--- config.mk ---
export PLATFORM = asap7
export DESIGN_NAME = cc_stall_replay_buffer_flat
export DESIGN_NICKNAME = d
export VERILOG_FILES = /design/src/rtl/cc_stall_replay_buffer_pkg.sv /design/src/rtl/cc_stall_replay_buffer_if.sv /design/src/rtl/cc_stall_entry_select.sv /design/src/rtl/cc_stall_replay_buffer.sv /design/src/flat_wrapper.sv
export SDC_FILE = /design/constraint.sdc
export NUM_CORES = 2
export LEC_CHECK = 0
export CORE_MARGIN = 2.5
export CORE_UTILIZATION = 60
export CORNER = TC
export DETAILED_ROUTE_END_ITERATION = 6
export DONT_BUFFER_PORTS = 1
export HOLD_SLACK_MARGIN = 6.0
export PLACE_DENSITY = 0.75
export SETUP_SLACK_MARGIN = 5.0
export SYNTH_ARGS = -nofsm -noshare
export SYNTH_HDL_FRONTEND = slang
export SYNTH_SLANG_ARGS = --single-unit
--- constraint.sdc ---
# times in ps, capacitances in fF
create_clock -name clk -period 8370 [get_ports clk]
set_input_delay 1674 -clock clk [delete_from_list [all_inputs] [get_ports clk]]
set_output_delay 1674 -clock clk [all_outputs]
set_load 3 [all_outputs]
--- src/rtl/cc_stall_replay_buffer_pkg.sv ---
// Shared coherence definitions for the stall/replay buffer.
//   - coherence_state_t / coherence_request_t : line states and request kinds
//   - cc_stall_entry_t                        : one parked request
//   - cc_stall_lookup()                       : 1 when (state, request) must stall
//   - CC_ADDR_W / CC_PAYLOAD_W                : storage widths of a parked entry
package cc_stall_replay_buffer_pkg;

    localparam int CC_ADDR_W    = 26;
    localparam int CC_PAYLOAD_W = 64;

    typedef enum logic [3:0] {
        CS_I    = 4'd0,
        CS_S    = 4'd1,
        CS_M    = 4'd2,
        CS_ISD  = 4'd3,
        CS_IMAD = 4'd4,
        CS_IMD  = 4'd5,
        CS_IMA  = 4'd6,
        CS_IUD  = 4'd7,
        CS_SMAD = 4'd8,
        CS_SMA  = 4'd9,
        CS_MIA  = 4'd10,
        CS_SIA  = 4'd11,
        CS_IIA  = 4'd12
    } coherence_state_t;

    typedef enum logic [3:0] {
        CR_LOAD            = 4'd0,
        CR_STORE           = 4'd1,
        CR_REPLACEMENT     = 4'd2,
        CR_RECALL          = 4'd3,
        CR_FLUSH           = 4'd4,
        CR_FWD_FLUSH       = 4'd5,
        CR_INV             = 4'd6,
        CR_FWD_GETS        = 4'd7,
        CR_FWD_GETM        = 4'd8,
        CR_LOAD_UNC        = 4'd9,
        CR_STORE_UNC       = 4'd10,
        CR_REPLACEMENT_UNC = 4'd11,
        CR_FLUSH_UNC       = 4'd12
    } coherence_request_t;

    typedef struct packed {
        coherence_request_t        req_type;
        logic [CC_ADDR_W-1:0]      address;
        logic [CC_PAYLOAD_W-1:0]   payload;
        logic                      woken;
    } cc_stall_entry_t;

    // Transient states block the requests that would race the pending
    // transaction; stable states (I, S, M) never stall.
    function automatic logic cc_stall_lookup(input coherence_state_t state,
                                             input coherence_request_t req);
        logic stall;
        stall = 1'b0;
        case (state)
            CS_ISD:
                stall = req inside {CR_LOAD, CR_STORE, CR_REPLACEMENT, CR_RECALL,
                                    CR_FWD_FLUSH, CR_INV};
            CS_IMAD, CS_IMD, CS_IMA:
                stall = req inside {CR_FLUSH, CR_LOAD, CR_STORE, CR_REPLACEMENT,
                                    CR_RECALL, CR_FWD_FLUSH, CR_FWD_GETS, CR_FWD_GETM};
            CS_IUD:
                stall = req inside {CR_LOAD_UNC, CR_STORE_UNC, CR_REPLACEMENT_UNC,
                                    CR_FLUSH_UNC};
            CS_SMAD, CS_SMA:
                stall = req inside {CR_FLUSH, CR_STORE, CR_REPLACEMENT, CR_FWD_FLUSH,
                                    CR_FWD_GETS, CR_FWD_GETM};
            CS_MIA, CS_SIA:
                stall = req inside {CR_LOAD, CR_STORE, CR_REPLACEMENT};
            CS_IIA:
                stall = req inside {CR_LOAD, CR_STORE, CR_RECALL, CR_REPLACEMENT};
            default:
                stall = 1'b0;
        endcase
        return stall;
    endfunction

endpackage

--- src/rtl/cc_stall_replay_buffer_if.sv ---
// Bus between the cache controller (master) and the stall/replay buffer (slave).
//   req_*    : request classification / park channel
//   upd_*    : line state change notifications (no handshake, one per cycle)
//   replay_* : parked request reissue channel
//   occupancy / full : buffer status
// Handshakes: a request is parked on the cycle where req_valid & req_stall &
// req_ready are all high; with req_stall & !req_ready the master must hold the
// request. A replay transfers on replay_valid & replay_ready; while
// replay_valid is high without replay_ready the slave keeps replay_* stable,
// unless a newer update makes that entry stall again.
interface cc_stall_replay_buffer_if #(
    parameter int DEPTH     = 8,
    parameter int ADDR_W    = 26,
    parameter int PAYLOAD_W = 64
);
    import cc_stall_replay_buffer_pkg::*;

    logic                          req_valid;
    coherence_state_t              req_state;
    coherence_request_t            req_type;
    logic [ADDR_W-1:0]             req_address;
    logic [PAYLOAD_W-1:0]          req_payload;
    logic                          req_stall;
    logic                          req_ready;

    logic                          upd_valid;
    logic [ADDR_W-1:0]             upd_address;
    coherence_state_t              upd_state;

    logic                          replay_valid;
    logic                          replay_ready;
    coherence_request_t            replay_type;
    logic [ADDR_W-1:0]             replay_address;
    logic [PAYLOAD_W-1:0]          replay_payload;

    logic [$clog2(DEPTH+1)-1:0]    occupancy;
    logic                          full;

    modport master (
        output req_valid, req_state, req_type, req_address, req_payload,
        output upd_valid, upd_address, upd_state, replay_ready,
        input  req_stall, req_ready, replay_valid, replay_type,
        input  replay_address, replay_payload, occupancy, full
    );

    modport slave (
        input  req_valid, req_state, req_type, req_address, req_payload,
        input  upd_valid, upd_address, upd_state, replay_ready,
        output req_stall, req_ready, replay_valid, replay_type,
        output replay_address, replay_payload, occupancy, full
    );

endinterface

--- src/rtl/cc_stall_entry_select.sv ---
// Replay candidate selection for the parked-request buffer.
//   valid / woken : per-entry status
//   address       : per-entry line address
//   age[i][j]     : entry j was parked before entry i and is still present
//   eligible      : woken entries with no older entry to the same line
//   grant         : lowest-index eligible entry, one-hot (zero when none)
module cc_stall_entry_select
    import cc_stall_replay_buffer_pkg::*;
#(
    parameter int DEPTH = 8
) (
    input  logic [DEPTH-1:0]     valid,
    input  logic [DEPTH-1:0]     woken,
    input  logic [CC_ADDR_W-1:0] address [DEPTH],
    input  logic [DEPTH-1:0]     age [DEPTH],
    output logic [DEPTH-1:0]     eligible,
    output logic [DEPTH-1:0]     grant
);

    logic [DEPTH-1:0] blocked;

    always_comb begin
        blocked = '0;
        for (int i = 0; i < DEPTH; i++) begin
            for (int j = 0; j < DEPTH; j++) begin
                if (age[i][j] && valid[j] && (address[j] == address[i])) begin
                    blocked[i] = 1'b1;
                end
            end
        end
        eligible = valid & woken & ~blocked;
        // Isolate the lowest set bit.
        grant    = eligible & (~eligible + DEPTH'(1));
    end

endmodule

--- src/rtl/cc_stall_replay_buffer.sv ---
// Stall decision and replay buffer for the L1 cache controller.
//   clk, reset : clock, asynchronous active-high reset
//   bus        : slave side of cc_stall_replay_buffer_if
// A request that hits the stall table, or whose line already has a parked
// request, is parked in the lowest free slot. Line updates recompute the
// woken flag of every parked request to that line; woken requests replay
// oldest-first per line, lowest slot first across lines.
// ADDR_W / PAYLOAD_W must not exceed CC_ADDR_W / CC_PAYLOAD_W.
module cc_stall_replay_buffer
    import cc_stall_replay_buffer_pkg::*;
#(
    parameter int DEPTH     = 8,
    parameter int ADDR_W    = CC_ADDR_W,
    parameter int PAYLOAD_W = CC_PAYLOAD_W
) (
    input  logic                    clk,
    input  logic                    reset,
    cc_stall_replay_buffer_if.slave bus
);

    localparam int CNT_W = $clog2(DEPTH + 1);
    localparam int IDX_W = $clog2(DEPTH);

    cc_stall_entry_t          entries [DEPTH];
    logic [DEPTH-1:0]         valid;
    logic [DEPTH-1:0]         age [DEPTH];
    logic [DEPTH-1:0]         hold_mask;

    logic [CC_ADDR_W-1:0]     entry_addr [DEPTH];
    logic [DEPTH-1:0]         woken_vec;
    logic [DEPTH-1:0]         eligible;
    logic [DEPTH-1:0]         lowest_grant;
    logic [DEPTH-1:0]         grant;
    logic [DEPTH-1:0]         deq_mask;

    logic [CC_ADDR_W-1:0]     req_addr_ext;
    logic [CC_ADDR_W-1:0]     upd_addr_ext;
    logic                     conflict;
    logic                     stall;
    logic                     enq;
    logic                     replay_valid;
    logic [IDX_W-1:0]         alloc_idx;
    logic [CNT_W-1:0]         occ;
    cc_stall_entry_t          new_entry;

    coherence_request_t       rep_type;
    logic [CC_ADDR_W-1:0]     rep_addr;
    logic [CC_PAYLOAD_W-1:0]  rep_payload;

    assign req_addr_ext = CC_ADDR_W'(bus.req_address);
    assign upd_addr_ext = CC_ADDR_W'(bus.upd_address);

    always_comb begin
        for (int i = 0; i < DEPTH; i++) begin
            entry_addr[i] = entries[i].address;
            woken_vec[i]  = entries[i].woken;
        end
    end

    cc_stall_entry_select #(
        .DEPTH (DEPTH)
    ) u_select (
        .valid    (valid),
        .woken    (woken_vec),
        .address  (entry_addr),
        .age      (age),
        .eligible (eligible),
        .grant    (lowest_grant)
    );

    // A presented replay keeps its slot until accepted, even if a lower slot
    // becomes eligible meanwhile; it only drops if its own entry is re-cleared.
    assign grant        = (|(hold_mask & eligible)) ? hold_mask : lowest_grant;
    assign replay_valid = |grant;
    assign deq_mask     = (replay_valid && bus.replay_ready) ? grant : '0;

    // Occupancy, line conflict and lowest free slot, all from current state.
    always_comb begin
        occ       = '0;
        conflict  = 1'b0;
        alloc_idx = '0;
        for (int i = 0; i < DEPTH; i++) begin
            occ = occ + CNT_W'(valid[i]);
            if (valid[i] && (entries[i].address == req_addr_ext)) begin
                conflict = 1'b1;
            end
        end
        for (int i = DEPTH - 1; i >= 0; i--) begin
            if (!valid[i]) begin
                alloc_idx = IDX_W'(i);
            end
        end
    end

    assign stall = bus.req_valid & (cc_stall_lookup(bus.req_state, bus.req_type) | conflict);
    assign enq   = stall & (occ != CNT_W'(DEPTH));

    // A same-cycle update to the new request's line decides its woken flag.
    always_comb begin
        new_entry          = '0;
        new_entry.req_type = bus.req_type;
        new_entry.address  = req_addr_ext;
        new_entry.payload  = CC_PAYLOAD_W'(bus.req_payload);
        new_entry.woken    = bus.upd_valid && (upd_addr_ext == req_addr_ext) &&
                             !cc_stall_lookup(bus.upd_state, bus.req_type);
    end

    always_comb begin
        rep_type    = CR_LOAD;
        rep_addr    = '0;
        rep_payload = '0;
        for (int i = 0; i < DEPTH; i++) begin
            if (grant[i]) begin
                rep_type    = entries[i].req_type;
                rep_addr    = entries[i].address;
                rep_payload = entries[i].payload;
            end
        end
    end

    always_ff @(posedge clk or posedge reset) begin
        if (reset) begin
            valid     <= '0;
            hold_mask <= '0;
            for (int i = 0; i < DEPTH; i++) begin
                entries[i] <= '0;
                age[i]     <= '0;
            end
        end else begin
            hold_mask <= (replay_valid && !bus.replay_ready) ? grant : '0;
            for (int i = 0; i < DEPTH; i++) begin
                age[i] <= age[i] & ~deq_mask;
                if (deq_mask[i]) begin
                    valid[i] <= 1'b0;
                end else if (bus.upd_valid && valid[i] &&
                             (entries[i].address == upd_addr_ext)) begin
                    entries[i].woken <= !cc_stall_lookup(bus.upd_state, entries[i].req_type);
                end
            end
            if (enq) begin
                valid[alloc_idx]   <= 1'b1;
                entries[alloc_idx] <= new_entry;
                // An entry leaving this cycle is not older than anything.
                age[alloc_idx]     <= valid & ~deq_mask;
            end
        end
    end

    assign bus.req_stall      = stall;
    assign bus.req_ready      = (occ != CNT_W'(DEPTH));
    assign bus.replay_valid   = replay_valid;
    assign bus.replay_type    = rep_type;
    assign bus.replay_address = ADDR_W'(rep_addr);
    assign bus.replay_payload = PAYLOAD_W'(rep_payload);
    assign bus.occupancy      = occ;
    assign bus.full           = (occ == CNT_W'(DEPTH));

endmodule

--- src/flat_wrapper.sv ---
// flat-port wrapper written by rule: the top's interface ports become plain ports
module cc_stall_replay_buffer_flat import cc_stall_replay_buffer_pkg::*;
#(
    parameter int DEPTH     = 8,
    parameter int ADDR_W    = CC_ADDR_W,
    parameter int PAYLOAD_W = CC_PAYLOAD_W
)
  (clk, reset, bus_req_valid, bus_req_state, bus_req_type, bus_req_address, bus_req_payload, bus_upd_valid, bus_upd_address, bus_upd_state, bus_replay_ready, bus_req_stall, bus_req_ready, bus_replay_valid, bus_replay_type, bus_replay_address, bus_replay_payload, bus_occupancy, bus_full);
  cc_stall_replay_buffer_if #(.DEPTH(DEPTH), .ADDR_W(ADDR_W), .PAYLOAD_W(PAYLOAD_W)) bus_i ();
  input  logic clk;
  input  logic reset;
  input wire logic [$bits(bus_i.req_valid)-1:0] bus_req_valid;
  input wire logic [$bits(bus_i.req_state)-1:0] bus_req_state;
  input wire logic [$bits(bus_i.req_type)-1:0] bus_req_type;
  input wire logic [$bits(bus_i.req_address)-1:0] bus_req_address;
  input wire logic [$bits(bus_i.req_payload)-1:0] bus_req_payload;
  input wire logic [$bits(bus_i.upd_valid)-1:0] bus_upd_valid;
  input wire logic [$bits(bus_i.upd_address)-1:0] bus_upd_address;
  input wire logic [$bits(bus_i.upd_state)-1:0] bus_upd_state;
  input wire logic [$bits(bus_i.replay_ready)-1:0] bus_replay_ready;
  output wire logic [$bits(bus_i.req_stall)-1:0] bus_req_stall;
  output wire logic [$bits(bus_i.req_ready)-1:0] bus_req_ready;
  output wire logic [$bits(bus_i.replay_valid)-1:0] bus_replay_valid;
  output wire logic [$bits(bus_i.replay_type)-1:0] bus_replay_type;
  output wire logic [$bits(bus_i.replay_address)-1:0] bus_replay_address;
  output wire logic [$bits(bus_i.replay_payload)-1:0] bus_replay_payload;
  output wire logic [$bits(bus_i.occupancy)-1:0] bus_occupancy;
  output wire logic [$bits(bus_i.full)-1:0] bus_full;
  assign bus_i.req_valid = bus_req_valid;
  assign bus_i.req_state = bus_req_state;
  assign bus_i.req_type = bus_req_type;
  assign bus_i.req_address = bus_req_address;
  assign bus_i.req_payload = bus_req_payload;
  assign bus_i.upd_valid = bus_upd_valid;
  assign bus_i.upd_address = bus_upd_address;
  assign bus_i.upd_state = bus_upd_state;
  assign bus_i.replay_ready = bus_replay_ready;
  assign bus_req_stall = bus_i.req_stall;
  assign bus_req_ready = bus_i.req_ready;
  assign bus_replay_valid = bus_i.replay_valid;
  assign bus_replay_type = bus_i.replay_type;
  assign bus_replay_address = bus_i.replay_address;
  assign bus_replay_payload = bus_i.replay_payload;
  assign bus_occupancy = bus_i.occupancy;
  assign bus_full = bus_i.full;
  cc_stall_replay_buffer #(.DEPTH(DEPTH), .ADDR_W(ADDR_W), .PAYLOAD_W(PAYLOAD_W)) u_core (.clk(clk), .reset(reset), .bus(bus_i));
endmodule
* Yosys cells after proc, flatten, opt, wreduce, memory -nomap -nowiden
Cells that the tools add are included.
Widths: inputs -> output; s select.
** Word-level totals
- Register bits after elaboration :: 840
- Input port bits :: 133
- Word-level logic and storage cells :: 677
** Operators by class
- $add $sub $neg :: 8
- Order comparisons :: 4
- Eq/ne operators :: 203
- Multiplexer cells :: 168
- Bitwise gates (word level) :: 21
- Reductions and logical operators :: 231
** Operator list (count)
- $eq 26x26->1 :: 73
- $bwmux 760 :: 1
- $mux 666 :: 1
- $mux 64 :: 9
- $demux 95 s3 :: 1
- $eq 4x4->1 const B :: 56
- $mux 26 :: 8
- $eq 4x3->1 const B :: 44
- $logic_and 1x1->1 :: 150
- $mux 1 :: 113
- $reduce_bool 6->1 :: 18
- $and 8x8->8 :: 13
- $mux 95 :: 1
- $eq 4x2->1 const B :: 20
- $reduce_bool 4->1 :: 18
- $reduce_bool 8->1 :: 9
- $bwmux 64 :: 1
- $pmux 1 s6 :: 10
- $mux 8 :: 5
- $eq 4x1->1 const B :: 9
- $logic_not 4->1 :: 9
- $mux 4 :: 8
- $reduce_bool 3->1 :: 9
- $add 4x1->4 :: 6
- other kinds (19) :: 43

* Depth between registers and ports, before layout
- Depth after elaboration :: 25
- Depth in mapped cells :: 17
- Depth with buffers taken out :: 11

* Cells and area by module
From an unflattened synthesis, not the netlist that was laid out.
** Unflattened totals
- Cell total of the unflattened synthesis :: 6681
- Area, all modules :: 930.321 um2
** Modules (own cells, without submodules)
- cc_stall_replay_buffer :: instances 1, cells an instance 5294, area an instance 757.664 um2, sequential area each 318.427 um2
- cc_stall_entry_select :: instances 1, cells an instance 1387, area an instance 172.656 um2, sequential area each 0.000 um2

* Least setup slack after synthesis
No wires, ideal clock.
- Path kind :: input to output
- Start point :: input bus_req_address[25]
- End point :: output bus_req_stall
- Arrival :: 1939.8 ps
- Setup slack :: 4756.2 ps
- Stages on the path :: 9
- Buffers on the path :: 2
- Cells stage by stage :: BUFx2 BUFx2 NOR2x1 OR5x1 OR4x1 OR4x1 AND4x1 OA211x2 NOR2x1
** On the way
- Cells in the longest elaborated chain, start to end :: 12
- Elaborated cells on any way between the ends :: 26
- Those cells by class :: eq/ne: 8; mux: 8; bitwise: 2; reduce/logical: 8
** Ends and longest elaborated chain
- start, declared :: RTL line flat_wrapper.sv:15 : input wire logic [$bits(bus_i.req_address)-1:0] bus_req_address;
- $eq 26x26->1 :: RTL line cc_stall_replay_buffer.sv:84 : if (valid[i] && (entries[i].address == req_addr_ext)) begin
- $logic_and 1x1->1 :: RTL line cc_stall_replay_buffer.sv:84
- $mux 1 (7 in a row) :: RTL line cc_stall_replay_buffer.sv:84
- $mux 1 (*) :: RTL line cc_stall_replay_buffer.sv:84
- $or 1x1->1 (*) :: RTL line cc_stall_replay_buffer.sv:95 : assign stall = bus.req_valid & (cc_stall_lookup(bus.req_state, bus.req_type) | conflict);
- $and 1x1->1 (*) :: RTL line cc_stall_replay_buffer.sv:95
- end, declared :: RTL line flat_wrapper.sv:21 : output wire logic [$bits(bus_i.req_stall)-1:0] bus_req_stall;
Mark *: on every way between the ends. The rest lies on a longest branch, timed or not.

* Worst setup path in the final report
- Start point :: input bus_req_address[3]
- End point :: output bus_req_stall
The elaborated chain is that of the path after synthesis.

==> impl_metrics.json <==
{
  "die_y_um": 45.1,
  "hold_class": "reg2reg",
  "diodes": 0,
  "powerDensity_nw_per_um2": 1010,
  "wire_per_inst_um": 4.77,
  "clk_path_buf_depth": 3,
  "max_stage_delay_ps": 49,
  "insertion_delay_ps": 121,
  "clkPwrFrac_pct": 9.3,
  "dp_hpwl_um": 21900,
  "ios": 235,
  "routed-wl-m3_um": 15000,
  "failed_checks": "max-slew violations",
  "nNetsFinal": 7232,
  "ys.flop_type": "DFFASRHQNx1",
  "syn_to_final_growth_pct": 2.32,
  "clkSlewWorstSetupHoldPaths_ps": 17,
  "maxSlewHeadroom_pct": -35.7,
  "tightestPinTransition_ps": 434,
  "crit_buf_inv": 0,
  "fin_crit_sh_pct": 43.5,
  "syn_area_sq_um": 966,
  "yosysWarnings": 1,
  "reg2regPathDepth": 13,
  "cpMaxStageDelayCell": "OA211x2",
  "cts.sinks": 840,
  "cts_max_level": 2,
  "comb_power_share_pct": 61.3,
  "yosysSeqAreaShare_pct": 32.9,
  "vias": 80400,
  "worstReg2RegStart": "u_core.valid[4]",
  "viasPerCell": 10.7,
  "grt_overflow_total": 0,
  "fmaxAchievable_mhz": 274,
  "ys_types": 41,
  "start_util_pct": 60.8,
  "setup.worst_path.start": "bus_req_address[3]",
  "crit_path_end": "bus_req_stall",
  "fp.dieW_um": 45.1,
  "grt_max_degree": 110,
  "worstSetupPathType": "in2out",
  "cts_resized": 0,
  "core_sq_um": 1590,
  "p_int_w": 0.000560,
  "final.setup_skew_ps": 23.1,
  "hold_violations": 0,
  "endpoint_kind": "output port",
  "grt_first_pass_wirelength_um": 48000,
  "syn_avg_cell_area_sq_um": 0.140,
  "post-route-drc-count": 0,
  "cp_common_cell": "OR4x1",
  "setup_viol": 0,
  "wl_m4_um": 8180,
  "wl_um": 35800,
  "max_cap_viol_count": 0,
  "num_rows": 147,
  "grt_usage_pct": 19.8,
  "grt_pass1_vias": 65200,
  "reg2reg_slack_ps": 7220,
  "drive_gt1_share_pct": 38.0,
  "path_cells": "XNOR2x2 > OR4x1 > OR5x1 > OR4x1 > AND4x1 > OA211x2 > NOR2x1",
  "async_flop_share_pct": 100,
  "place_ws_ps": 4747,
  "cpLargestDelayFamily": "simple AND/OR/NAND/NOR gates",
  "pwr-share-seq_pct": 29.4,
  "firstDrtPassIters": 6,
  "crit_arrival_ps": 1969,
  "cp_max_fo": 20,
  "cts_tree": "built",
  "swShare_pct": 43.8,
  "maxSlewViolCount": 75,
  "clockRootBuffer": "BUFx8",
  "status": "complete, but fails checks",
  "tns_ps": 0,
  "fin_crit_ps": 3643,
  "power_switching_w": 0.000438,
  "syn_inst": 6896,
  "cp_num_cells": 7,
  "cts_made_buffers": 49,
  "hold_buffers": 0,
  "rsz0062_at_grt": "no",
  "port_buffers": 0,
  "wl_m2_um": 9140,
  "timing.rr.end": "u_core.entries[195]",
  "p_leak_nw": 726,
  "dieArea_sq_um": 2040,
  "start_kind": "input port",
  "final_critical_path_setup_slack_ps": 4727,
  "crit_required_ps": 6696,
  "yosys_register_bits": 840,
  "cts_setup_buffers": 0,
  "place_congestion": 0.785,
  "drt_iter0_drc": 2615,
  "antenna_left": 0,
  "vdd_drop_max_uv": 552
}
## sequential cells by signal (all words and copies together), names as in the netlist
| signal | cells |
|---|---|
| u_core.valid | 8 |
| u_core.age | 64 |
| u_core.hold_mask | 8 |
| u_core.entries | 760 |
## area by class of cell
cell class                 instances  area (sq um)
timing repair buffer             119          13.3
clock buffer                      68          17.9
sequential                       840           318
tie                              840          36.7
inverter                         606          26.6
fill                            8145           601
multi-input combinational       4639           562
clock inverter                    17          3.09
tap                              368          10.7
## metal layers
| metal | share of wire, % | GRT usage, % | vias to the layer above |
|---|---|---|---|
| M1 | - | - | 23900 |
| M2 | 26 | 39.2 | 42800 |
| M3 | 42 | 35.5 | 11000 |
| M4 | 23 | 14.4 | 2268 |
| M5 | 8.5 | 9.34 | 395 |
| M6 | 1.1 | 0.638 | 27 |
| M7 | 0.048 | 0 | - |
## worst min path at each step
| stage | start | to | slack [ps] | cells past startpoint |
|---|---|---|---|---|
| after floorplan | u_core.age[49] | u_core.age[49] | 54 | 1 |
| after global placement | u_core.age[49] | u_core.age[49] | 56 | 1 |
| after detailed placement | u_core.age[49] | u_core.age[49] | 57 | 1 |
| after CTS | u_core.age[49] | u_core.age[49] | 56 | 1 |
| after global routing | u_core.age[18] | u_core.age[18] | 57 | 1 |
| final | u_core.age[49] | u_core.age[49] | 56 | 1 |
## power by group through the flow
stage | Clock [W] | Combinational (W) | Sequential, W
final | 0.0000928 | 0.000612 | 0.000294
after global routing | 0.0000953 | 0.000625 | 0.000289
after CTS | 0.0000917 | 0.000601 | 0.000284
after detailed placement | 0 | 0.000599 | 0.000287
after global placement | 0 | 0.000595 | 0.000287
after floorplan | 0 | 0.000569 | 0.000221
## worst reg2reg max path: stages (launching register included)
cell,delay [ps]
DFFASRHQNx1,121
INVx1,83
FAx1,76
INVx1,20
FAx1,76
FAx1,40
AND3x1,68
OR3x1,41
OR3x1,68
OR2x2,96
BUFx3,88
BUFx3,131
BUFx3,109
OA21x2,110
## stage by stage
stage                     power (W)  util [%]  area [sq um]  hold WS, ps  std cells
final                      0.000998      62.2           989         56.2       7497
after global routing        0.00101      62.2           989         56.9       7497
after CTS                  0.000977      62.1           987         55.8       7493
after detailed placement   0.000886      60.8           966         56.6       7408
after global placement     0.000881      60.8           966         55.6       7408
after floorplan            0.000790         -          1000         53.7       7735
## cells by family after synthesis
logic type | count (synthesis) | synth area share, %
AND/OR/NAND/NOR | 1742 | 17.2
other | 1 | 0.00453
flip-flops | 840 | 32.9
XOR/XNOR | 966 | 16.0
adder cells (fa/ha/maj) | 20 | 0.302
AO/OA/AOI/OAI | 1911 | 24.6
buffers and inverters | 1416 | 8.91
## placed cells by master, fill, tap and decap left out, types with 60 or more instances in the layout
| cell type | netlist | layout |
|---|---|---|
| DFFASRHQNx1 | 840 | 840 |
| OR2x2 | 115 | 115 |
| OR4x1 | 241 | 241 |
| AND5x1 | 116 | 116 |
| INVx1 | 606 | 602 |
| NOR2x1 | 122 | 122 |
| AO22x1 | 92 | 92 |
| AOI221x1 | 97 | 97 |
| AO32x1 | 113 | 113 |
| OA22x2 | 97 | 97 |
| OR5x1 | 148 | 148 |
| OA211x2 | 238 | 238 |
| AOI21x1 | 110 | 110 |
| OR3x1 | 367 | 367 |
| AND2x2 | 60 | 60 |
| NAND2x1 | 428 | 428 |
| OA221x2 | 94 | 94 |
| XOR2x2 | 505 | 505 |
| TIEHIx1 | 1 | 840 |
| OA21x2 | 884 | 884 |
| XNOR2x2 | 461 | 461 |
| BUFx3 | 32 | 91 |
| AND4x1 | 89 | 89 |
## cells in the mapped netlist, types with 97 or more instances
cell type | count | area share [%]
AND5x1 | 116 | 1.4
NAND2x1 | 428 | 3.9
OA22x2 | 97 | 1.5
OR5x1 | 148 | 1.8
OR4x1 | 241 | 2.5
INVx1 | 606 | 2.7
XOR2x2 | 505 | 8.4
AOI221x1 | 97 | 2.0
BUFx2 | 776 | 5.9
OA21x2 | 884 | 9.3
DFFASRHQNx1 | 840 | 33
AO32x1 | 113 | 1.4
OR2x2 | 115 | 1.0
AOI21x1 | 110 | 1.3
OA211x2 | 238 | 2.9
OR3x1 | 367 | 3.3
NOR2x1 | 122 | 1.1
XNOR2x2 | 461 | 7.7
(Power assumes the default switching activity.)
